==> config.mk <==
export PLATFORM = ihp-sg13g2
export DESIGN_NAME = custom_fifo_uart_tx
export DESIGN_NICKNAME = d
export VERILOG_FILES = /design/src/rtl/uart_pkg.sv /design/src/rtl/custom_fifo_uart_tx.sv
export SDC_FILE = /design/constraint.sdc
export NUM_CORES = 1
export LEC_CHECK = 0
export BUFFER_PORTS_ARGS = -buffer_cell sg13g2_buf_2
export CAP_MARGIN = 5
export CORE_MARGIN = 17
export CORE_UTILIZATION = 47
export CTS_CLUSTER_DIAMETER = 40
export DETAILED_ROUTE_END_ITERATION = 8
export PLACE_DENSITY_LB_ADDON = 0.3
export SETUP_SLACK_MARGIN = 0.15
export SYNTH_ARGS = -nofsm -noshare
export SYNTH_HDL_FRONTEND = slang
export SYNTH_SLANG_ARGS = --single-unit
export TNS_END_PERCENT = 5
==> constraint.sdc <==
create_clock -name clk -period 0.8 [get_ports clk]
set_input_delay 0.08 -clock clk [delete_from_list [all_inputs] [get_ports clk]]
set_output_delay 0.08 -clock clk [all_outputs]
set_load 0.03 [all_outputs]
==> src/rtl/uart_pkg.sv <==
// uart_pkg: shared FSM state constants and index-width helper for the UART serializer
package uart_pkg;
  localparam logic [0:0] IDLE = 1'b0;
  localparam logic [0:0] SEND = 1'b1;

  function automatic int idx_w(input int n);
    return (n > 2) ? $clog2(n) : 1;
  endfunction
endpackage

==> src/rtl/custom_fifo_uart_tx.sv <==
// custom_fifo_uart_tx: latches one DEPTH-element word and issues it element 0 first as bytes to the UART
module custom_fifo_uart_tx
  import uart_pkg::*;
#(
  parameter int WIDTH = 8,
  parameter int DEPTH = 4
) (
  input  logic                        clk,
  input  logic                        arstn,
  input  logic                        valid_i,
  input  logic [DEPTH-1:0][WIDTH-1:0] write_data,
  output logic                        ready_o,
  output logic                        tx_valid,
  output logic [WIDTH-1:0]            tx_data,
  input  logic                        tx_ready,
  output logic                        done_o
);
  localparam int IW = idx_w(DEPTH);
  localparam logic [IW-1:0] LAST = IW'(DEPTH - 1);

  logic [0:0]                  state;
  logic [IW-1:0]               idx;
  logic [DEPTH-1:0][WIDTH-1:0] buffer;
  logic                        done;

  assign ready_o  = state == IDLE;
  assign tx_valid = state == SEND;
  assign tx_data  = buffer[idx];
  assign done_o   = done;

  // word capture, byte stepping and the one-cycle done pulse after the final byte
  always_ff @(posedge clk or negedge arstn) begin
    if (!arstn) begin
      state  <= IDLE;
      idx    <= '0;
      buffer <= '0;
      done   <= 1'b0;
    end else begin
      done <= tx_valid && tx_ready && idx == LAST;
      if (ready_o && valid_i) begin
        buffer <= write_data;
        idx    <= '0;
        state  <= SEND;
      end else if (tx_valid && tx_ready) begin
        if (idx == LAST) begin
          state <= IDLE;
          idx   <= '0;
        end else begin
          idx <= idx + IW'(1);
        end
      end
    end
  end
endmodule

# Word level (Yosys, flattened, before mapping)
# Cells that the tools add are included.
[word_totals] regBits=36 in_bits=36 out_inout_bits=11 word_cells=25
[classes] add_sub_neg=1 n_lt_le_gt_ge=1 eq_ne=1 n_mux=8 bitwise=1 n_reduce_logical=6
[op_table] op="$bmux 8 s2" count=1
[op_table] op="$mux 8" count=1
[op_table] op="$mux 2" count=3
[op_table] op="$reduce_bool 2->1" count=2
[op_table] op="$logic_and 1x1->1" count=3
[op_table] op="$lt 2x3->1 const B" count=1
[op_table] op="$mux 1" count=3
[op_table] op="$add 2x1->2 const B" count=1
[op_table] op="$eq 2x2->1 const B" count=1
[op_table] op="$reduce_and 2->1" count=1
[op_table] op="$not 1->1" count=1

# Depth between registers and ports, before layout
# Gate-level depths: netlist of run 1.
[logic_depth] word_depth=4 mapped_depth=4 ltp_nobuf=3

# Worst setup path after synthesis of run 1
# No wires, ideal clock.
[synth_timing] kind="flip-flop to flip-flop" from="reg state (netlist: tx_valid)" to="reg buffer[24] (netlist name)" setup_ns=0.122 arrival_ns=0.715 t_required_ns=0.678 slack_ns=-0.036 path_stages_with_launch=4 n_path_buf=1 period_less_slack_ns=0.836 cell_sequence="dfrbpq_1 > nor2_2 > buf_8 > mux2_1"
[synth_between] elab_chain_cells=2
[synth_rtl] element="start: declaration" line_no="custom_fifo_uart_tx.sv:21" source="logic [0:0] state;"
[synth_rtl] element="start signal: assignment" line_no="custom_fifo_uart_tx.sv:34" source="state <= IDLE;"
[synth_rtl] element="start signal: assignment" line_no="custom_fifo_uart_tx.sv:43" source="state <= SEND;"
[synth_rtl] element="start signal: assignment" line_no="custom_fifo_uart_tx.sv:46" source="state <= IDLE;"
[synth_rtl] element="$not 1->1" line_no="custom_fifo_uart_tx.sv:26" source="assign ready_o = state == IDLE;"
[synth_rtl] element="$logic_and 1x1->1" line_no="custom_fifo_uart_tx.sv:40" source="if (ready_o && valid_i) begin"
[synth_rtl] element="end signal: assignment" line_no="custom_fifo_uart_tx.sv:41" source="buffer <= write_data;"
[synth_rtl] element="end: declaration" line_no="custom_fifo_uart_tx.sv:23" source="logic [DEPTH-1:0][WIDTH-1:0] buffer;"
# Every way passes these cells.
# A chain may end at the register's enable or synchronous reset.

# Final worst setup path of run 1
[layout_timing] from="reg idx[0]" to="out tx_data[6]"
[layout_between] elab_chain_cells=2
[layout_rtl] element="start: declaration" line_no="custom_fifo_uart_tx.sv:22" source="logic [IW-1:0] idx;"
[layout_rtl] element="start signal: assignment" line_no="custom_fifo_uart_tx.sv:49" source="idx <= idx + IW'(1);"
[layout_rtl] element="$bmux 8 s2" line_no="custom_fifo_uart_tx.sv:28" source="assign tx_data = buffer[idx];"
[layout_rtl] element="$mux 8 (implied by the code)" line_no="custom_fifo_uart_tx.sv:28"
[layout_rtl] element="end: declaration" line_no="custom_fifo_uart_tx.sv:14" source="output logic [WIDTH-1:0] tx_data,"
# Every way passes these cells. The select of a mux whose other input is x is not followed.

==> results of run 1 <==
[stage by stage]
| stage | hold slack [ps] | util | instances | setup TNS (ps) |
|---|---|---|---|---|
| final | 47.69 | 0.6401 | 162 | -990.1 |
| after CTS | 40.25 | 0.6401 | 162 | -1107 |
| after detailed placement | 269.1 | 0.5886 | 149 | 0 |
| after floorplan | 177.0 | - | 94 | 0 |
| after global routing | 30.57 | 0.6401 | 162 | -1651 |
| after global placement | 267.8 | 0.5886 | 149 | 0 |
[kinds of logic after synthesis]
family | synth area share
multiplexers | 0.3088
flip-flops | 0.6125
buffers and inverters | 0.04033
AND/OR/NAND/NOR | 0.01764
AO/OA/AOI/OAI | 0.01071
XOR/XNOR | 0.01008
[final timing paths]
| path | to | cells after the start |
|---|---|---|
| worst max-delay path | tx_data[6] | 3 |
| worst min-delay path | buffer[8] | 2 |
| worst max register to register | buffer[10] | 4 |
| worst min register to register | buffer[1] | 1 |
| max in group asynchronous | buffer[19] | 2 |
| min in group asynchronous | buffer[3] | 1 |
[routing by layer]
metal | global-route usage | part of all wire
Metal5 | 0 | 0
Metal4 | 0 | 0.00061
Metal3 | 0.09477 | 0.44
Metal2 | 0.1486 | 0.56
[power by group]
group | internal [mW] | total, mW | switching [mW]
registers | 3.65 | 4.00 | 0.342
clock network | 0.426 | 0.832 | 0.405
logic | 1.78 | 2.85 | 1.07
[final cells by class]
class | count | area share
Timing Repair Buffer | 60 | 0.2165
Inverter | 3 | 0.007232
Clock inverter | 4 | 0.005786
Sequential cell | 36 | 0.4701
Clock buffer | 9 | 0.03472
Multi-Input combinational cell | 50 | 0.2657
[cells in the final DEF (no fill, tap or decap), drive strengths merged]
| master | synthesis | routed |
|---|---|---|
| nand3 | 2 | 2 |
| a21o | 1 | 1 |
| nand2 | 1 | 1 |
| xnor2 | 1 | 1 |
| xor2 | 1 | 1 |
| and4 | 1 | 1 |
| buf | 5 | 69 |
| mux4 | 8 | 8 |
| dfrbpq | 36 | 36 |
| inv | 3 | 7 |
| o21ai | 2 | 2 |
| nor2 | 1 | 1 |
| mux2 | 32 | 32 |
[what timing repair did]
item                                    in CTS  in global routing
gates resized for setup                     19                  0
endpoints found under the setup margin      42                 45
pin swaps                                    1                  4
[worst register-to-register path, stage by stage (launching register included)]
cell	delay, ps
dfrbpq_2	210
nor2_2	100
buf_8	120
buf_16	80
mux2_1	150
[sequential cells by signal, summed over array words and instances, names as in the netlist]
signal and cells:
done_o 1, buffer 32, idx 2, tx_valid 1
==> flow_summary.yaml, run 1 <==
die:
  start_util: 0.4898
  fp.dieH_um: 112.3
  fp.dieW_um: 112.3
  std_cell_rows: 20
  coreArea_um2: 5879
  die-area_um2: 12600
  taps: 0
  ios: 47
power:
  total_power_mw: 7.680
  power.static_leakage_nw: 167.5
  irDropWorstVdd_uv: 31210
  power.density_nw_per_um2: 2041
synth:
  ys_seq_area_frac: 0.6125
  avgSynthCellArea_um2: 30.63
  synth_area_leader_cell: "dfrbpq_1"
  ys_ff_latch: 36
  netlist_area_um2: 2879
  ys_warn_count: 1
  synth.most_common_cell: "dfrbpq_1"
  synth.distinct_cells: 17
  syn-num-nets: 130
  yosys-top-cells-count: "dfrbpq_1, mux2_1, mux4_1"
  synth.area.top_cells: "dfrbpq_1, mux2_1, mux4_1"
  synthCells: 94
  synthFlopType: "dfrbpq_1"
  yosysTopAreaCellShare: 0.6125
worst_setup_path:
  critical_path_arrival_ps: 860
  path_class: "reg -> out"
  crit_fanout: 5
  end_kind: "output port"
  required_ps: 720
  cp_top_family: "multiplexers"
  reg2reg_slack_ps: 20
  slowest_delay_ps: 230
  startpoint: "idx[0]"
  path_buf_inv: 2
  startpoint_type: "register"
  rr_startpoint: "tx_valid"
  worstPathCellList: "buf_8 -> mux4_1 -> buf_4"
  slowest_stage: "mux4_1"
clock_network:
  clkTransAtPathRegs_ps: 40
  cts_tree: "built"
  clock_latency_ps: 220
  clock_path_buffers: 2
  cts_buffers: 9
  clock-sinks: 36
  ctsHoldBuffers: 0
  post-cts-setup-buffer-count: 0
  cts-root-buf: "buf_4"
  htree_num_levels: 3
route:
  routed-wl-metal3_um: 2145
  vias_per_cell: 5.852
  num_vias: 948
  metal2_length_um: 2731
  wl_metal4_um: 3
  drtPass1Iterations: 2
  routed_wl_um: 4880
  drc: 0
  routedWlPerCell_um: 30.12
  detail-route-antenna-nets: 0
  first_iter_violations: 39
sta:
  slew_headroom: 0.9129
  grt_setup_unrepaired: "true"
  drv_fanout: 0
  post-route-period-util: 1.171
  fin_ws_ps: -136.8
  min_period_ps: 936.8
  finClkSkew_ps: 2.238
  finalHoldViolations: 0
  finalSetupViolations: 8
  fmax_mhz: 1067
  slew_viol_final: 0
  tightest_slew_ps: 218.4
cells_and_area:
  multi_input_area_um2: 999.7
  layout-drive-gt1-share: 0.4630
  design_area_um2: 3763
  fill_cells: 266
  n_antenna_cell: 0
  seqCellArea_um2: 1769
  syn2layout_area_growth_pct: 30.69
  nNetsFinal: 196
min_path:
  min-delay-start: "write_data[8]"
  hp-class: "in -> reg"
global_route:
  grt_max_degree: 9
  antenna_found_initial: 0
  grt_pass1_wl_um: 7855
  grtUsageTotal: 0.05922
  grt_pass1_vias: 1150
  grt-ovfl-total: 0
run_status:
  violations: "negative setup slack"
  outcome: "finished with violations"
placement:
  routabilityCongestion: 0.5097
  place_ws_ps: 36.04
  placed_cell_area_um2: 3460
  dpl.hpwl_um: 3984
  port_buffers: 46
flow_run:
  drv_cap: 0
(Power assumes the default switching activity.)
==> run 2, diff against run 1 <==
ABC_AREA = 1   (was default)
CORE_UTILIZATION = 53   (was 47)
TNS_END_PERCENT = 1   (was 5)
clock period = 1 ns   (was 0.8 ns; I/O delays follow)
==> run 2 against run 1 <==
Compared with the run above: the flow still finishes with violations (negative setup slack); non-clock buffer count grew 16; cell count grew 83%; hold slack lost 9.5 ps; power shrank 13%; clock skew grew 1.7 ps; synthesized cell count grew 130%; clock power shrank 21%; sequential share of layout area shrank 4.4 points; global-route usage grew 0.68 points; synthesized area grew 12%; largest cell class unchanged.
==> flow_summary.yaml, run 2 <==
sta:
  grt_setup_unrepaired: "true"
  slew_headroom: 0.9117
  finalSetupTns_ps: -0.4952
  fin_ws_ps: -0.4952
  finalSetupViolations: 1
  post-route-period-util: 1.000
  tightest_slew_ps: 221.4
  slew_viol_final: 0
  drv_fanout: 0
  min_period_ps: 1000
  fmax_mhz: 999.5
  whs_ps: 38.19
  finalHoldViolations: 0
  finClkSkew_ps: 3.964
cells_and_area:
  fill_cells: 280
  layout-drive-gt1-share: 0.3300
  layout_common_cells: "buf_2, nand2_1, inv_1"
  regMostFlops: "buffer"
  n_antenna_cell: 0
  nNetsFinal: 331
  largest_reg_flops: 32
  stdcell_count: 297
  syn2layout_area_growth_pct: 28.17
  layout_commonest_cell: "buf_2"
  top_regs: "buffer: 32 flops, idx: 2 flops"
synth:
  syn-num-nets: 252
  ys_warn_count: 1
  synth.distinct_cells: 15
  synth.area.top_cells: "dfrbpq_1, nand2_1, o21ai_1"
  netlist_area_um2: 3233
  synthFlopType: "dfrbpq_1"
  synth.most_common_cell: "nand2_1"
  yosys-top-cells-count: "nand2_1, inv_1, dfrbpq_1"
  synth_area_leader_cell: "dfrbpq_1"
  ys_seq_area_frac: 0.5455
  avgSynthCellArea_um2: 14.97
  yosysTopAreaCellShare: 0.5455
  synthCells: 216
  ys_ff_latch: 36
worst_setup_path:
  path_common_cell: "buf_8"
  path_class: "reg -> out"
  critical_path_arrival_ps: 900
  startpoint: "idx[0]"
  rr_startpoint: "tx_valid"
  startpoint_type: "register"
  worstPathCellList: "inv_4 -> nand2_2 -> buf_8 -> nor2b_1 -> nor2_1 -> nand2_1 -> buf_8"
  cp_top_family: "buffers and inverters"
  path_buf_inv: 3
  slowest_stage: "dfrbpq_2"
  reg2reg_slack_ps: 200
  crit_end: "tx_data[0]"
  end_kind: "output port"
  required_ps: 900
  cp.depth: 7
  crit_fanout: 5
  slowest_delay_ps: 220
  r2r_end: "buffer[24]"
  r2r_cells: 5
global_route:
  grtUsageTotal: 0.06600
  grt_pass1_vias: 1521
  grt_max_degree: 9
  grt_pass1_wl_um: 8978
  antenna_found_initial: 0
  grt-ovfl-total: 0
power:
  intPower_mw: 4.740
  irDropWorstVdd_uv: 12690
  combinationalPowerShare: 0.430
  power.density_nw_per_um2: 1605
  switching_share: 0.2875
  pwr-share-seq: 0.470
  power.static_leakage_nw: 137.9
  switchingPower_mw: 1.913
  pwr-share-clk: 0.099
die:
  std_cell_rows: 20
  taps: 0
  coreArea_um2: 5879
  ios: 47
  fp.dieH_um: 112.1
  die-area_um2: 12570
  start_util: 0.5500
  fp.dieW_um: 112.1
clock_network:
  clock_path_buffers: 2
  htree_num_levels: 3
  clkTransAtPathRegs_ps: 40
  cts_buffers: 9
  cts_tree: "built"
  clock-sinks: 36
  ctsHoldBuffers: 0
  clock_latency_ps: 220
  cts-root-buf: "buf_4"
placement:
  place_ws_ps: 127.5
  port_buffers: 46
  dpl.cell_count: 276
  routabilityCongestion: 0.4963
  dpl.hpwl_um: 4415
route:
  metal2_length_um: 3376
  vias_per_cell: 5.182
  routed_wl_um: 5951
  drtPass1Iterations: 4
  wl_metal4_um: 138
  first_iter_violations: 89
  routedWlPerCell_um: 20.04
  drc: 0
  detail-route-antenna-nets: 0
  num_vias: 1539
  routed-wl-metal3_um: 2437
run_status:
  outcome: "finished with violations"
  violations: "negative setup slack"
flow_run:
  drv_cap: 0
min_path:
  hp-class: "in -> reg"
-- run 2: cell count changes after synthesis, moves of 3 or more --
cell / before / now
mux4_1: 8 / 0
o21ai_1: 2 / 32
nand2_1: 1 / 51
inv_1: 2 / 39
nand3_1: 2 / 8
nor2_1: 0 / 12
nand2b_1: 0 / 8
buf_8: 3 / 6
mux2_1: 30 / 0
nor2b_1: 0 / 16
-- run 2: tightest hold or removal path: cells and delay by family --
kind | cells | cell delay (ps)
AOI/OAI and AO/OA | 1 | 40
buffers and inverters | 1 | 60
and+or+nand+nor | 1 | 30
-- run 2: worst min path at each step --
stage,start,slack (ps),end,cells after the start
finish,write_data[3],40,buffer[3],3
global route,write_data[19],20,buffer[19],3
CTS,write_data[10],30,buffer[10],3
detailed placement,write_data[10],270,buffer[10],3
global placement,write_data[3],260,buffer[3],3
floorplan,arstn,200,buffer[0],0
-- run 2: final cells by class --
| type | count | area [um2] | area share |
|---|---|---|---|
| timing repair buffer | 76 | 836.4 | 0.2018 |
| inverter | 40 | 225.0 | 0.05429 |
| clock inverter | 4 | 21.77 | 0.005254 |
| multi-input combinational | 132 | 1163 | 0.2806 |
| sequential | 36 | 1767 | 0.4264 |
| clock buffer | 9 | 130.6 | 0.03152 |
-- run 2: stage by stage --
stage          total power, mW  area [um2]  utilization
2_1_floorplan            4.602        3233            -
3_3_place_gp             5.129        3663       0.6231
3_5_place_dp             5.168        3663       0.6231
4_1_cts                  6.208        3974       0.6759
5_1_grt                  6.996        4144       0.7049
6_report                 6.653        4144       0.7049
-- run 2: metal layers --
layer   vias to the layer above  GRT usage  share of wire
Metal4                        0          0          0.023
Metal1                      846          -              -
Metal3                       25    0.09951           0.41
Metal2                      668     0.1736           0.57
Metal5                        -          0              0
-- run 2: logic make-up (layout without fill, tap and decap cells) --
| group | Yosys count | after routing | share of synthesized area |
|---|---|---|---|
| buffers and inverters | 48 | 129 | 0.1173 |
| AO/OA/AOI/OAI | 33 | 33 | 0.09314 |
| flip-flops | 36 | 36 | 0.5455 |
| AND/OR/NAND/NOR | 99 | 99 | 0.2441 |
-- run 2: timing repair --
item,4_1_cts,5_1_grt
gates resized for setup,16,35
setup buffers,7,1
setup endpoints to repair,11,31
pin swaps,2,1
-- run 2: power by group through the flow --
stage	Sequential, mW	Combinational (mW)	Clock (mW)
final	3.13	2.86	0.660
after global routing	3.18	3.08	0.728
after CTS	3.13	2.41	0.675
after detailed placement	3.14	2.03	0
after global placement	3.13	2.00	0
after floorplan	3.09	1.52	0
==> run 3, diff against run 2 <==
BUFFER_PORTS_ARGS = -buffer_cell sg13g2_buf_4   (was -buffer_cell sg13g2_buf_2)
==> run 3 against run 2 <==
Compared with the run above: the flow now finishes without violations; sequential share of layout area decreased by 3.2 points; global-route usage rose by 0.21 points; register-to-register slack worse by 50 ps; via count decreased by 1.6%; routed wire length fell by 0.47%; clock skew shrank 0.83 ps; fmax rose by 0.38%; clock-buffer cell count stayed put; hold slack got worse by 6.2 ps; cell count is 1.0% lower; combinational power grew 3%; critical endpoint is now tx_data[5]; largest cell class unchanged; largest power group unchanged.
==> flow_summary.yaml, run 3 (synthesized netlist as in run 2, its figures left out) <==
route:
  drtPass1Iterations: 4
  routedWlPerCell_um: 20.15
  routed_wl_um: 5923
  first_iter_violations: 74
  detail-route-antenna-nets: 0
  vias_per_cell: 5.150
  metal2_length_um: 3314
  drc: 0
  wl_metal4_um: 147
  num_vias: 1514
  routed-wl-metal3_um: 2461
placement:
  place_ws_ps: 151.8
  placed_cell_area_um2: 3961
  dpl.cell_count: 276
  routabilityCongestion: 0.4863
  dpl.hpwl_um: 4361
  port_buffers: 46
cells_and_area:
  design_area_um2: 4480
  regMostFlops: "buffer"
  fin_util: 0.7620
  stdcell_count: 294
  n_antenna_cell: 0
  layout_commonest_cell: "buf_4"
  seqCellArea_um2: 1769
  layout-drive-gt1-share: 0.3367
  multi_input_area_um2: 1159
  fill_cells: 259
  largest_reg_flops: 32
  layout_common_cells: "buf_4, inv_1, nand2_1"
  syn2layout_area_growth_pct: 38.55
  nNetsFinal: 328
  top_regs: "buffer: 32 flops, idx: 2 flops"
global_route:
  grt_max_degree: 9
  grt_pass1_wl_um: 9288
  grt_pass1_vias: 1564
  grtUsageTotal: 0.06807
  grt-ovfl-total: 0
  antenna_found_initial: 0
min_path:
  hp-class: "in -> reg"
  min-delay-start: "write_data[28]"
  min_to: "buffer[28]"
  holdPathStages: 3
power:
  total_power_mw: 6.747
  irDropWorstVdd_uv: 14960
  power.static_leakage_nw: 127.7
  power.density_nw_per_um2: 1506
die:
  coreArea_um2: 5879
  taps: 0
  std_cell_rows: 20
  die-area_um2: 12570
  fp.dieH_um: 112.1
  fp.dieW_um: 112.1
  start_util: 0.5500
  ios: 47
worst_setup_path:
  r2r_end: "buffer[8]"
  rr_startpoint: "tx_valid"
  crit_fanout: 8
  path_class: "reg -> out"
  end_kind: "output port"
  critical_path_arrival_ps: 900
  startpoint_type: "register"
  reg2reg_slack_ps: 150
  required_ps: 900
  r2r_cells: 5
sta:
  post-route-period-util: 0.9967
  finalSetupViolations: 0
  slew_headroom: 0.9155
  whs_ps: 32.00
  fin_ws_ps: 3.251
  finalSetupTns_ps: 0
  slew_viol_final: 0
  tightest_slew_ps: 211.8
  finClkSkew_ps: 3.139
  grt_setup_unrepaired: "true"
  fmax_mhz: 1003
  drv_fanout: 0
  finalHoldViolations: 0
  min_period_ps: 996.7
clock_network:
  cts-root-buf: "buf_4"
  htree_num_levels: 3
  clkTransAtPathRegs_ps: 40
  clock_latency_ps: 220
  cts_tree: "built"
  cts_buffers: 9
  clock_path_buffers: 2
  clock-sinks: 36
run_status:
  outcome: "complete, no violations"
flow_run:
  drv_cap: 0
## run 3: worst max path at each step
stage	to	cells past startpoint	slack, ps	startpoint
after floorplan	buffer[10]	5	260	tx_valid
after global placement	buffer[30]	7	180	valid_i
after detailed placement	tx_data[5]	6	150	idx[0]
after CTS	tx_data[5]	6	10	idx[0]
after global routing	tx_data[7]	6	-60	idx[0]
final	tx_data[5]	6	3	idx[0]
## run 3: area by class of cell
class                      instances  share of cell area
multi-input combinational        132              0.2588
timing repair buffer              73              0.2621
clock inverter                     4            0.004860
sequential                        36              0.3949
clock buffer                       9             0.02916
inverter                          40             0.05022
## run 3: critical path, stage by stage (launching register included)
cell and delay, ps:
dfrbpq_2 220, inv_4 50, nand2_2 140, nor2b_1 90
nor2_1 60, nand2_2 40, buf_8 80
## run 3: power by group
group	internal, mW	switching, mW	total (mW)
clock network	0.341	0.337	0.679
registers	2.91	0.211	3.12
logic	1.59	1.36	2.95
total	4.84	1.91	6.75
## run 3: per-layer routing
metal | share of wire | track usage
Metal3 | 0.42 | 0.1036
Metal2 | 0.56 | 0.1778
Metal4 | 0.025 | 0
Metal5 | 0 | 0
## run 3: repair_timing
item	in CTS	in global routing
resized for setup	19	33
hold buffers	0	0
setup buffers	4	1
setup endpoints to repair	11	28
pin swaps	2	1
